## src/rtl/sos_cascade_ctrl.sv

```systemverilog
// Sequencer for a cascade of biquad sections: a sample enters, is handed to each
// non-bypassed section in order, and the final result is presented on sample_out.
module sos_cascade_ctrl #(
    parameter int NUM_SECTIONS = 4,
    parameter int DATA_SIZE    = 24,
    parameter int TIMEOUT      = 15
) (
    input  logic                              clk,
    input  logic                              reset,
    input  logic [DATA_SIZE-1:0]              sample_in,
    input  logic                              sample_valid,
    input  logic [NUM_SECTIONS-1:0]           bypass,
    input  logic                              clear_err,
    output logic [NUM_SECTIONS-1:0]           sec_trig,
    input  logic [NUM_SECTIONS-1:0]           sec_done,
    output logic [NUM_SECTIONS*DATA_SIZE-1:0] sec_data_in,
    input  logic [NUM_SECTIONS*DATA_SIZE-1:0] sec_data_out,
    output logic [DATA_SIZE-1:0]              sample_out,
    output logic                              sample_out_valid,
    output logic                              busy,
    output logic                              overrun,
    output logic                              timeout_err
);

    // state | meaning
    // IDLE  | waiting for a sample
    // SEL   | pick next section, skip bypassed ones, or finish
    // TRIG  | start pulse to section idx, load its input register
    // WAIT  | wait for done of section idx, bounded by TIMEOUT
    // CAP   | take section idx result into acc
    // OUT   | present the cascade result for one cycle
    localparam logic [2:0] S_IDLE = 3'd0;
    localparam logic [2:0] S_SEL  = 3'd1;
    localparam logic [2:0] S_TRIG = 3'd2;
    localparam logic [2:0] S_WAIT = 3'd3;
    localparam logic [2:0] S_CAP  = 3'd4;
    localparam logic [2:0] S_OUT  = 3'd5;

    localparam int IDX_W = $clog2(NUM_SECTIONS + 1);
    localparam int CNT_W = $clog2(TIMEOUT + 1);

    logic [2:0]              state;
    logic [IDX_W-1:0]        idx;
    logic [CNT_W-1:0]        wait_cnt;
    logic [DATA_SIZE-1:0]    acc;
    logic [NUM_SECTIONS-1:0] bypass_q;
    logic [DATA_SIZE-1:0]    sec_data_q [NUM_SECTIONS];

    logic                    cur_bypass;
    logic                    cur_done;
    logic [DATA_SIZE-1:0]    cur_result;
    logic                    idx_end;
    logic                    timeout_hit;

    // Pick out the bypass, done and result belonging to section idx; drive its trigger
    always_comb begin
        cur_bypass = 1'b0;
        cur_done   = 1'b0;
        cur_result = '0;
        sec_trig   = '0;
        for (int i = 0; i < NUM_SECTIONS; i++) begin
            if (idx == IDX_W'(i)) begin
                cur_bypass  = bypass_q[i];
                cur_done    = sec_done[i];
                cur_result  = sec_data_out[i*DATA_SIZE +: DATA_SIZE];
                sec_trig[i] = (state == S_TRIG);
            end
        end
    end

    assign idx_end     = (idx == IDX_W'(NUM_SECTIONS));
    // The last counted wait cycle: the counter would reach TIMEOUT on this edge
    assign timeout_hit = (state == S_WAIT) && !cur_done && (wait_cnt == CNT_W'(TIMEOUT - 1));
    assign busy        = (state != S_IDLE);

    // Sequencer state, section index, wait counter, accumulator and result register
    always_ff @(posedge clk) begin
        if (reset) begin
            state            <= S_IDLE;
            idx              <= '0;
            wait_cnt         <= '0;
            acc              <= '0;
            bypass_q         <= '0;
            sample_out       <= '0;
            sample_out_valid <= 1'b0;
        end else begin
            sample_out_valid <= 1'b0;
            case (state)
                S_IDLE: begin
                    if (sample_valid) begin
                        acc      <= sample_in;
                        bypass_q <= bypass;
                        idx      <= '0;
                        state    <= S_SEL;
                    end
                end
                S_SEL: begin
                    if (idx_end) begin
                        sample_out       <= acc;
                        sample_out_valid <= 1'b1;
                        state            <= S_OUT;
                    end else if (cur_bypass) begin
                        idx <= idx + IDX_W'(1);
                    end else begin
                        state <= S_TRIG;
                    end
                end
                S_TRIG: begin
                    wait_cnt <= '0;
                    state    <= S_WAIT;
                end
                S_WAIT: begin
                    if (cur_done) begin
                        state <= S_CAP;
                    end else if (timeout_hit) begin
                        state <= S_IDLE;
                    end else begin
                        wait_cnt <= wait_cnt + CNT_W'(1);
                    end
                end
                S_CAP: begin
                    acc   <= cur_result;
                    idx   <= idx + IDX_W'(1);
                    state <= S_SEL;
                end
                S_OUT: begin
                    state <= S_IDLE;
                end
                default: begin
                    state <= S_IDLE;
                end
            endcase
        end
    end

    // Section input registers: each one loads only when its own section is triggered
    always_ff @(posedge clk) begin
        if (reset) begin
            for (int i = 0; i < NUM_SECTIONS; i++) begin
                sec_data_q[i] <= '0;
            end
        end else if (state == S_TRIG) begin
            for (int i = 0; i < NUM_SECTIONS; i++) begin
                if (idx == IDX_W'(i)) begin
                    sec_data_q[i] <= acc;
                end
            end
        end
    end

    for (genvar g = 0; g < NUM_SECTIONS; g++) begin : g_slice
        assign sec_data_in[g*DATA_SIZE +: DATA_SIZE] = sec_data_q[g];
    end

    // Sticky error flags; a new error event wins over a simultaneous clear
    always_ff @(posedge clk) begin
        if (reset) begin
            overrun     <= 1'b0;
            timeout_err <= 1'b0;
        end else begin
            if (sample_valid && (state != S_IDLE)) begin
                overrun <= 1'b1;
            end else if (clear_err) begin
                overrun <= 1'b0;
            end
            if (timeout_hit) begin
                timeout_err <= 1'b1;
            end else if (clear_err) begin
                timeout_err <= 1'b0;
            end
        end
    end

endmodule

```

## config.mk

```make
export PLATFORM = ihp-sg13g2
export DESIGN_NAME = sos_cascade_ctrl
export DESIGN_NICKNAME = d
export VERILOG_FILES = /design/src/rtl/sos_cascade_ctrl.sv
export SDC_FILE = /design/constraint.sdc
export NUM_CORES = 1
export LEC_CHECK = 0
export BUFFER_PORTS_ARGS = -buffer_cell sg13g2_buf_2
export CAP_MARGIN = 5
export CORE_ASPECT_RATIO = 0.8
export CORE_MARGIN = 20
export CORE_UTILIZATION = 56
export CTS_CLUSTER_SIZE = 7
export DETAILED_ROUTE_END_ITERATION = 12
export PLACE_DENSITY = 0.87
export SETUP_SLACK_MARGIN = 0.02
export SLEW_MARGIN = 30
export SYNTH_ARGS = -nofsm -noshare
export SYNTH_HDL_FRONTEND = slang
export SYNTH_SLANG_ARGS = --single-unit
```

## constraint.sdc

```tcl
create_clock -name clk -period 2.07 [get_ports clk]
set_clock_uncertainty 0.1 [all_clocks]
set_input_delay 0.414 -clock clk [delete_from_list [all_inputs] [get_ports clk]]
set_output_delay 0.414 -clock clk [all_outputs]
set_load 0.005 [all_outputs]
```

==> Word level (Yosys, flattened, before mapping) <==
Memories as Yosys holds them, arrays and structs flattened.
Cells that the tools add are included.
{ "word_totals": {"out_inout_bits": 128, "regBits": 65, "in_bits": 132, "ramBits": 96, "n_memories": 1} }
{ "classes": {"n_mux": 57, "reduce_logical": 19, "bitwise": 5, "n_eq_ne": 16, "add_sub_neg": 2} }
{ "memory_table": {"columns": ["name", "words", "width", "rd", "rd_clocked_by_memory_dff", "wr", "line", "rtl"], "rows": [
  ["sec_data_q", 4, 24, 4, 0, 4, "47", "logic [DATA_SIZE-1:0] sec_data_q [NUM_SECTIONS];"]
]} }
{ "op_table": {"columns": ["operator", "count"], "rows": [
  ["24-bit 2-to-1 mux", 9],
  ["24-bit case mux with 2 select lines", 1],
  ["1-bit 2-to-1 mux", 34],
  ["3-bit 2-to-1 mux", 8],
  ["3-bit case mux with 5 select lines", 1],
  ["3-bit by 2-bit equality test with 1-bit output, second input constant", 4],
  ["2-bit != test, second input constant", 5],
  ["3-bit case mux with 3 select lines", 1],
  ["4-bit 2-to-1 mux", 2],
  ["4-bit case mux with 2 select lines", 1],
  ["2-bit nonzero test", 4],
  ["3-bit by 1-bit equality test with 1-bit output, second input constant", 2],
  ["3-bit equality test, second input constant", 2],
  ["3-bit logical NOT", 2],
  ["3-bit != test, second input constant", 2],
  ["2-bit AND reduction", 3],
  ["3-bit AND reduction", 2],
  ["3-bit nonzero test", 2],
  ["4-bit by 1-bit adder with 4-bit output, second input constant", 1],
  ["4-bit equality test, second input constant", 1],
  ["1-bit bitwise OR", 4],
  ["4-bit AND reduction", 1],
  ["3-bit by 1-bit adder with 3-bit output, second input constant", 1],
  ["1-bit logical AND", 3],
  ["other kinds (3)", 3]
]} }

==> Logic depth before layout (Yosys ltp) <==
Gate-level depths: netlist of the first run.
{ "logic_depth": {"ltp_word": 11, "ltp_mapped": 9, "depth_no_buf": 6} }

==> Worst setup path after synthesis of the first run <==
OpenSTA, ideal clock, no wires.
{ "synth_path": {"path_type": "input port to flip-flop", "startpoint": "input port reset", "endpoint": "register acc[5]", "t_required_ns": 1.852, "stages": 7, "arrival_time_ns": 1.105, "path_buffers": 3, "setup_ns": 0.118, "slack_ns": 0.747, "cell_sequence": "buf_1 > nand3b_1 > buf_4 > nor3_2 > buf_8 > a22oi_1 > nand2_1"} }
{ "synth_rtl": {"columns": ["element", "line", "rtl"], "rows": [
  ["start: declaration", "9", "input logic reset,"],
  ["end signal: assignment", "91", "acc <= sample_in;"],
  ["end signal: assignment", "122", "acc <= cur_result;"],
  ["end: declaration", "45", "logic [DATA_SIZE-1:0] acc;"]
]} }

==> Worst setup path in the final report of the first run <==
{ "layout_path": {"startpoint": "register idx[0]", "endpoint": "output port sec_trig[3]"} }
{ "layout_between": {"elab_chain_cells": 2} }
{ "layout_rtl": {"columns": ["element", "line", "rtl"], "rows": [
  ["start: declaration", "43", "logic [IDX_W-1:0] idx;"],
  ["start signal: assignment", "103", "idx <= idx + IDX_W'(1);"],
  ["start signal: assignment", "123", "idx <= idx + IDX_W'(1);"],
  ["3-bit by 2-bit equality test with 1-bit output", "62", "if (idx == IDX_W'(i)) begin"],
  ["1-bit 2-to-1 mux", "62", null],
  ["end: declaration", "14", "output logic [NUM_SECTIONS-1:0] sec_trig,"]
]} }
No other way between the ends.

==> flow_metrics.tcl, run 1 <==
set metrics [dict create \
    grt.total_usage_pct 12.5 \
    drt_first_pass_iters 4 \
    fin_nets 1405 \
    layout_commonest_cell "nand2_1" \
    cts.sinks 161 \
    cp_slowest_stage_delay_ns 0.25 \
    area_growth_pct 35.9 \
    status "finished, violations left" \
    netlist_instances 784 \
    dieHeight_microns 181 \
    rrSetupSlack_ns 0.27 \
    n_antenna_cell 0 \
    cts_tree "built" \
    yosys.area.top_type "dfrbpq_1" \
    core_area_sq_um 24000 \
    clkTransAtPathRegs_ns 0.03 \
    drtIter0Drc 372 \
    leakagePower_nw 452 \
    power_mw 8.05 \
    post_synth_mux_area_share_pct 7.72 \
    synth_cell_types 33 \
    metal4_length_microns 1370 \
    syn_avg_cell_area_sq_um 17.8 \
    clk_latency_ns 0.38 \
    yosys-top-cells-area "dfrbpq_1, nand2_1, a21oi_1" \
    ir_drop_v 0.0130 \
    post-dp-hpwl_microns 28900 \
    die_x_microns 217 \
    crit_path_end_kind "output pin" \
    worst_slack_ns 0.158 \
    critPathMaxFanout 8 \
    ant_nets 0 \
    drv_slew 0 \
    timing.hold.ws_ns 0.131 \
    drc 0 \
    grt_max_degree 17 \
    relSlewSlack_pct 85.7 \
    gp_congestion 0.653 \
    crit_type "reg -> out" \
    fin_cells 1272 \
    synth_comb_area_leader "simple AND/OR/NAND/NOR gates" \
    rsz0062_at_grt "false" \
    slowest_stage "dfrbpq_1" \
    power_density_nw_per_um2 425 \
    clockRootBuffer "buf_8" \
    synth_simple_gate_area_share_pct 19.2 \
    grt_pass1_vias 7288 \
    worst_ep_required_time_ns 1.56 \
    htree_levels 5 \
    cts_buffers 49 \
    wl_metal3_microns 17900 \
    grt_first_pass_wirelength_microns 55500 \
    io_buffers 259 \
    worstHoldPathType "in -> reg" \
    dp_slack_ns 0.319 \
    antenna_found_initial 0 \
    setup_viol 0 \
    drv_fanout 1 \
    layout_common_cells "nand2_1, buf_2, dfrbpq_1, tiehi, a21oi_1" \
    ys_ff_latch 161 \
    synthXorXnorAreaFrac_pct 0.104 \
    worst_pin_slew_ns 0.358 \
    viasPerCell 5.55 \
    arrival_ns 1.40 \
    fin_crit_sh_pct 92.4 \
    synth_compound_area_share_pct 11.7 \
    drv_cap 0 \
    start_util_pct 58.2 \
    setup_tns_ns 0 \
    yosysSeqAreaShare_pct 56.5 \
    wire_per_inst_microns 29.3 \
    netlist_area_sq_um 14000 \
    synth_warnings 1 \
    placed_cells 1222 \
    path_cells "buf_1 > nand2_1 > or2_1 > inv_4 > buf_2" \
    die_area_sq_um 39200 \
    crit_path_start_kind "flip-flop" \
    vias 7061 \
    pin_count 260 \
    violations "fanout limit" \
    layout-drive-gt1-share_pct 25.6 \
    nWellTaps 0 \
    wl_microns 37300 \
    std_cell_rows 36 \
    clk_path_buf_depth 3 \
    cts_setup_buffers 0 \
    wl_metal2_microns 18000 \
    hold_viol_final 0 \
    fin_crit_ns 1.91 \
    synth_top_area_share_pct 56.5 \
    cts_resized 0 \
    max_freq_mhz 523 \
    hold_buffers 0 \
    grt-ovfl-total 0 \
]
report_power, final:
group	internal [mW]	switching [mW]
Combinational	0.163	0.192
Sequential	4.29	0.0742
Clock	2.29	1.04
Total	6.75	1.31
worst paths after layout:
check,cells after the start,startpoint,endpoint
setup / recovery,5,idx[0]$_SDFFE_PP0P_,sec_trig[3]
hold / removal,2,reset,sample_out[2]$_SDFFE_PP0P_
setup reg to reg,7,idx[1]$_SDFFE_PP0P_,acc[14]$_SDFFE_PP0P_
hold reg to reg,2,sample_out[5]$_SDFFE_PP0P_,sample_out[5]$_SDFFE_PP0P_
state kept, by name, summed over array words and instances (netlist names):
signal,cells
wait_cnt,4
timeout_err,1
bypass_q,4
overrun,1
state,3
sec_data_q,96
idx,3
sample_out_valid,1
acc,24
sample_out,24
Yosys cell counts (all sizes together):
cell,instances
nor2b,9
o21ai,18
inv,9
a21oi,126
buf,59
a21o,2
mux4,24
nand2,290
nor2,15
or3,2
tiehi,1
nand3b,4
nor3,4
a221oi,1
xnor2,1
or2,3
mux2,9
and4,2
nand4,2
a22oi,27
dfrbpq,161
nand3,5
or4,1
and2,3
nand2b,6
metal layers:
metal   vias to the layer above  share of wire [%]  global-route usage, %
Metal4                        0                3.7                  0.472
Metal1                     3627                  -                      -
Metal3                      232                 48                   21.3
Metal5                        -                  0                      0
Metal2                     3202                 48                   29.3
critical path: cells and delay by family, from the launching register on:
kind	cells	cell delay [ns]
buffers and inverters	3	0.36
flip-flops	1	0.25
AND/OR/NAND/NOR	2	0.41
area by class of cell:
type / count / area (sq um)
flip-flops and latches: 161 / 7890
clock inverters: 1 / 5.44
inverters: 9 / 70.8
tie cells: 161 / 1170
fillers: 948 / 5000
multi-input cells: 554 / 5410
repair buffers: 337 / 2920
clock buffers: 49 / 1500
per-stage QoR:
| stage | util, % | area [sq um] |
|---|---|---|
| finish | 79.1 | 19000 |
| global route | 79.1 | 19000 |
| detailed placement | 72.8 | 17500 |
| global placement | 72.8 | 17500 |
| CTS | 79.1 | 19000 |
| floorplan | - | 15100 |
cell families after synthesis:
group / Yosys count
AND/OR/NAND/NOR: 346
AO/OA/AOI/OAI: 174
flip-flops: 161
buffers and inverters: 68
multiplexers: 33
XOR/XNOR: 1
other: 1
(Power assumes the default switching activity.)
==> run 2, diff against run 1 <==
--- a/config.mk
+++ b/config.mk
@@ -9,10 +9,10 @@
 export CAP_MARGIN = 5
 export CORE_ASPECT_RATIO = 0.8
 export CORE_MARGIN = 20
-export CORE_UTILIZATION = 56
+export CORE_UTILIZATION = 40
 export CTS_CLUSTER_SIZE = 7
 export DETAILED_ROUTE_END_ITERATION = 12
-export PLACE_DENSITY = 0.87
+export PLACE_DENSITY = 0.65
 export SETUP_SLACK_MARGIN = 0.02
 export SLEW_MARGIN = 30
 export SYNTH_ARGS = -nofsm -noshare
==> run 2 against run 1 <==
  * The flow still finishes with violations (fanout limit)
  * Largest cell class unchanged
  * Maximum frequency grew 1.9%
  * Non-clock buffer count rose by 1
  * Total power is essentially flat
  * Die area grew 31%
  * Routed wire length decreased by 0.46%
  * Cell count about the same
  * Sequential power barely moved
  * Design area barely moved
  * Hold slack improved by 0.024 ns
  * Flip-flop and latch count is the same
  * Global-route usage decreased by 3.1 points
==> flow_metrics.tcl, run 2 (same netlist as run 1, synthesis figures left out) <==
set metrics [dict create \
    crit_path_end_kind "output pin" \
    r2r_start "state[0]$_SDFFE_PP0P_" \
    grt_first_pass_wirelength_microns 54300 \
    viasPerCell 5.38 \
    switching_share_pct 16.2 \
    pwr-share-clk_pct 41.4 \
    drv_cap 0 \
    clkTransAtPathRegs_ns 0.03 \
    r2r_end "sec_data_q[2][15]$_SDFFCE_PN0P_" \
    status "finished, violations left" \
    std_cell_rows 43 \
    grt.total_usage_pct 9.49 \
    cts.sinks 161 \
    cts_setup_buffers 0 \
    start_util_pct 41.2 \
    rsz0062_at_grt "false" \
    htree_levels 5 \
    reg_top3 "sec_data_q: 96 flops, acc: 24 flops, sample_out: 24 flops" \
    pwr-share-comb_pct 4.3 \
    hold_end "acc[17]$_SDFFE_PP0P_" \
    clockRootBuffer "buf_8" \
    setup_tns_ns 0 \
    violations "fanout limit" \
    vias 6845 \
    grt_max_degree 17 \
    drc 0 \
    grt-ovfl-total 0 \
    clk_path_buf_depth 3 \
    dieHeight_microns 207 \
    crit_path_start_kind "flip-flop" \
    hold_buffers 0 \
    antenna_found_initial 0 \
    io_buffers 259 \
    die_x_microns 249 \
    ant_nets 0 \
    worst_ep_required_time_ns 1.56 \
    setup_viol 0 \
    timing.hold.ws_ns 0.155 \
    rrSetupSlack_ns 0.46 \
    largest_reg_flops 96 \
    worst_pin_slew_ns 0.269 \
    area_growth_pct 35.9 \
    drv_slew 0 \
    seqPwrFrac_pct 54.3 \
    gp_congestion 0.629 \
    grt_pass1_vias 7193 \
    layout_common_cells "nand2_1, buf_2, dfrbpq_1, tiehi, a21oi_1" \
    nWellTaps 0 \
    relSlewSlack_pct 89.3 \
    power_density_nw_per_um2 424 \
    cts_resized 0 \
    core_area_sq_um 33900 \
    cts_tree "built" \
    min_path_cells 3 \
    die_area_sq_um 51500 \
    post-dp-hpwl_microns 30300 \
    layout-drive-gt1-share_pct 25.7 \
    worstHoldPathType "in -> reg" \
    arrival_ns 1.36 \
    n_antenna_cell 0 \
    wl_microns 37100 \
    reg2reg_depth 8 \
    drtIter0Drc 289 \
    drv_fanout 1 \
    regMostFlops "sec_data_q" \
    drt_first_pass_iters 4 \
    fin_crit_sh_pct 90.6 \
    fin_crit_ns 1.88 \
    hold_path.startpoint "sample_in[17]" \
    leakagePower_nw 1030 \
    critPathMaxFanout 8 \
    max_freq_mhz 533 \
    ir_drop_v 0.00840 \
    fin_nets 1406 \
    crit_type "reg -> out" \
    layout_commonest_cell "nand2_1" \
    p_int_mw 6.75 \
    wire_per_inst_microns 29.1 \
    power.switching_mw 1.30 \
    pin_count 260 \
    cts_buffers 49 \
    clk_latency_ns 0.36 \
    hold_viol_final 0 \
]
[run 2: cell types whose count changed in the layout (fill, tap and decap cells not counted), sizes merged]
cell  before  now
buf      386  387
[run 2: worst max path at each step]
stage	from	end	slack [ns]	cells past startpoint
2_1_floorplan	reset	acc[5]$_SDFFE_PP0P_	0.75	7
3_3_place_gp	reset	sec_data_q[2][7]$_SDFFCE_PN0P_	0.44	7
4_1_cts	idx[1]$_SDFFE_PP0P_	sec_trig[3]	0.16	5
5_1_grt	state[1]$_SDFFE_PP0P_	sec_trig[3]	0.07	5
3_5_place_dp	reset	sec_data_q[1][11]$_SDFFCE_PN0P_	0.40	7
6_report	idx[1]$_SDFFE_PP0P_	sec_trig[3]	0.19	5
[run 2: stage by stage]
stage | util, % | worst slack (ns) | instance area, sq um | instances | power (mW)
6_report | 56.0 | 0.194 | 19000 | 1273 | 8.05
5_1_grt | 56.0 | 0.0651 | 19000 | 1273 | 8.26
4_1_cts | 56.0 | 0.159 | 19000 | 1273 | 8.08
3_5_place_dp | 51.6 | 0.397 | 17500 | 1223 | 4.75
3_3_place_gp | 51.6 | 0.440 | 17500 | 1223 | 4.74
2_1_floorplan | - | 0.747 | 15100 | 944 | 4.56
[run 2: layout make-up]
cell class                 instances  area (sq um)
clock buffer                      49          1500
clock inverter                     1          5.44
fill                            1891         14900
inverter                           9          70.8
multi-input combinational        554          5410
sequential                       161          7890
tie                              161          1170
timing repair buffer             338          2930
[run 2: critical path, cell delays in order, from the launching register on]
cell and delay [ns]:
dfrbpq_1 0.26, nor2b_1 0.23, nand2_1 0.13, or2_1 0.21
inv_4 0.07, buf_2 0.10
[run 2: power by group through the flow]
stage / combinational [mW] / clock, mW / sequential [mW]
final: 0.349 / 3.33 / 4.37
after global routing: 0.385 / 3.49 / 4.38
after CTS: 0.345 / 3.36 / 4.37
after detailed placement: 0.343 / 0 / 4.41
after global placement: 0.338 / 0 / 4.41
after floorplan: 0.205 / 0 / 4.36
[run 2: layer usage]
metal,up-vias,routed length (microns),track usage [%]
Metal5,-,0,0
Metal1,3639,-,-
Metal2,3111,18400,21.8
Metal3,95,18100,16.7
Metal4,0,584,0.00863
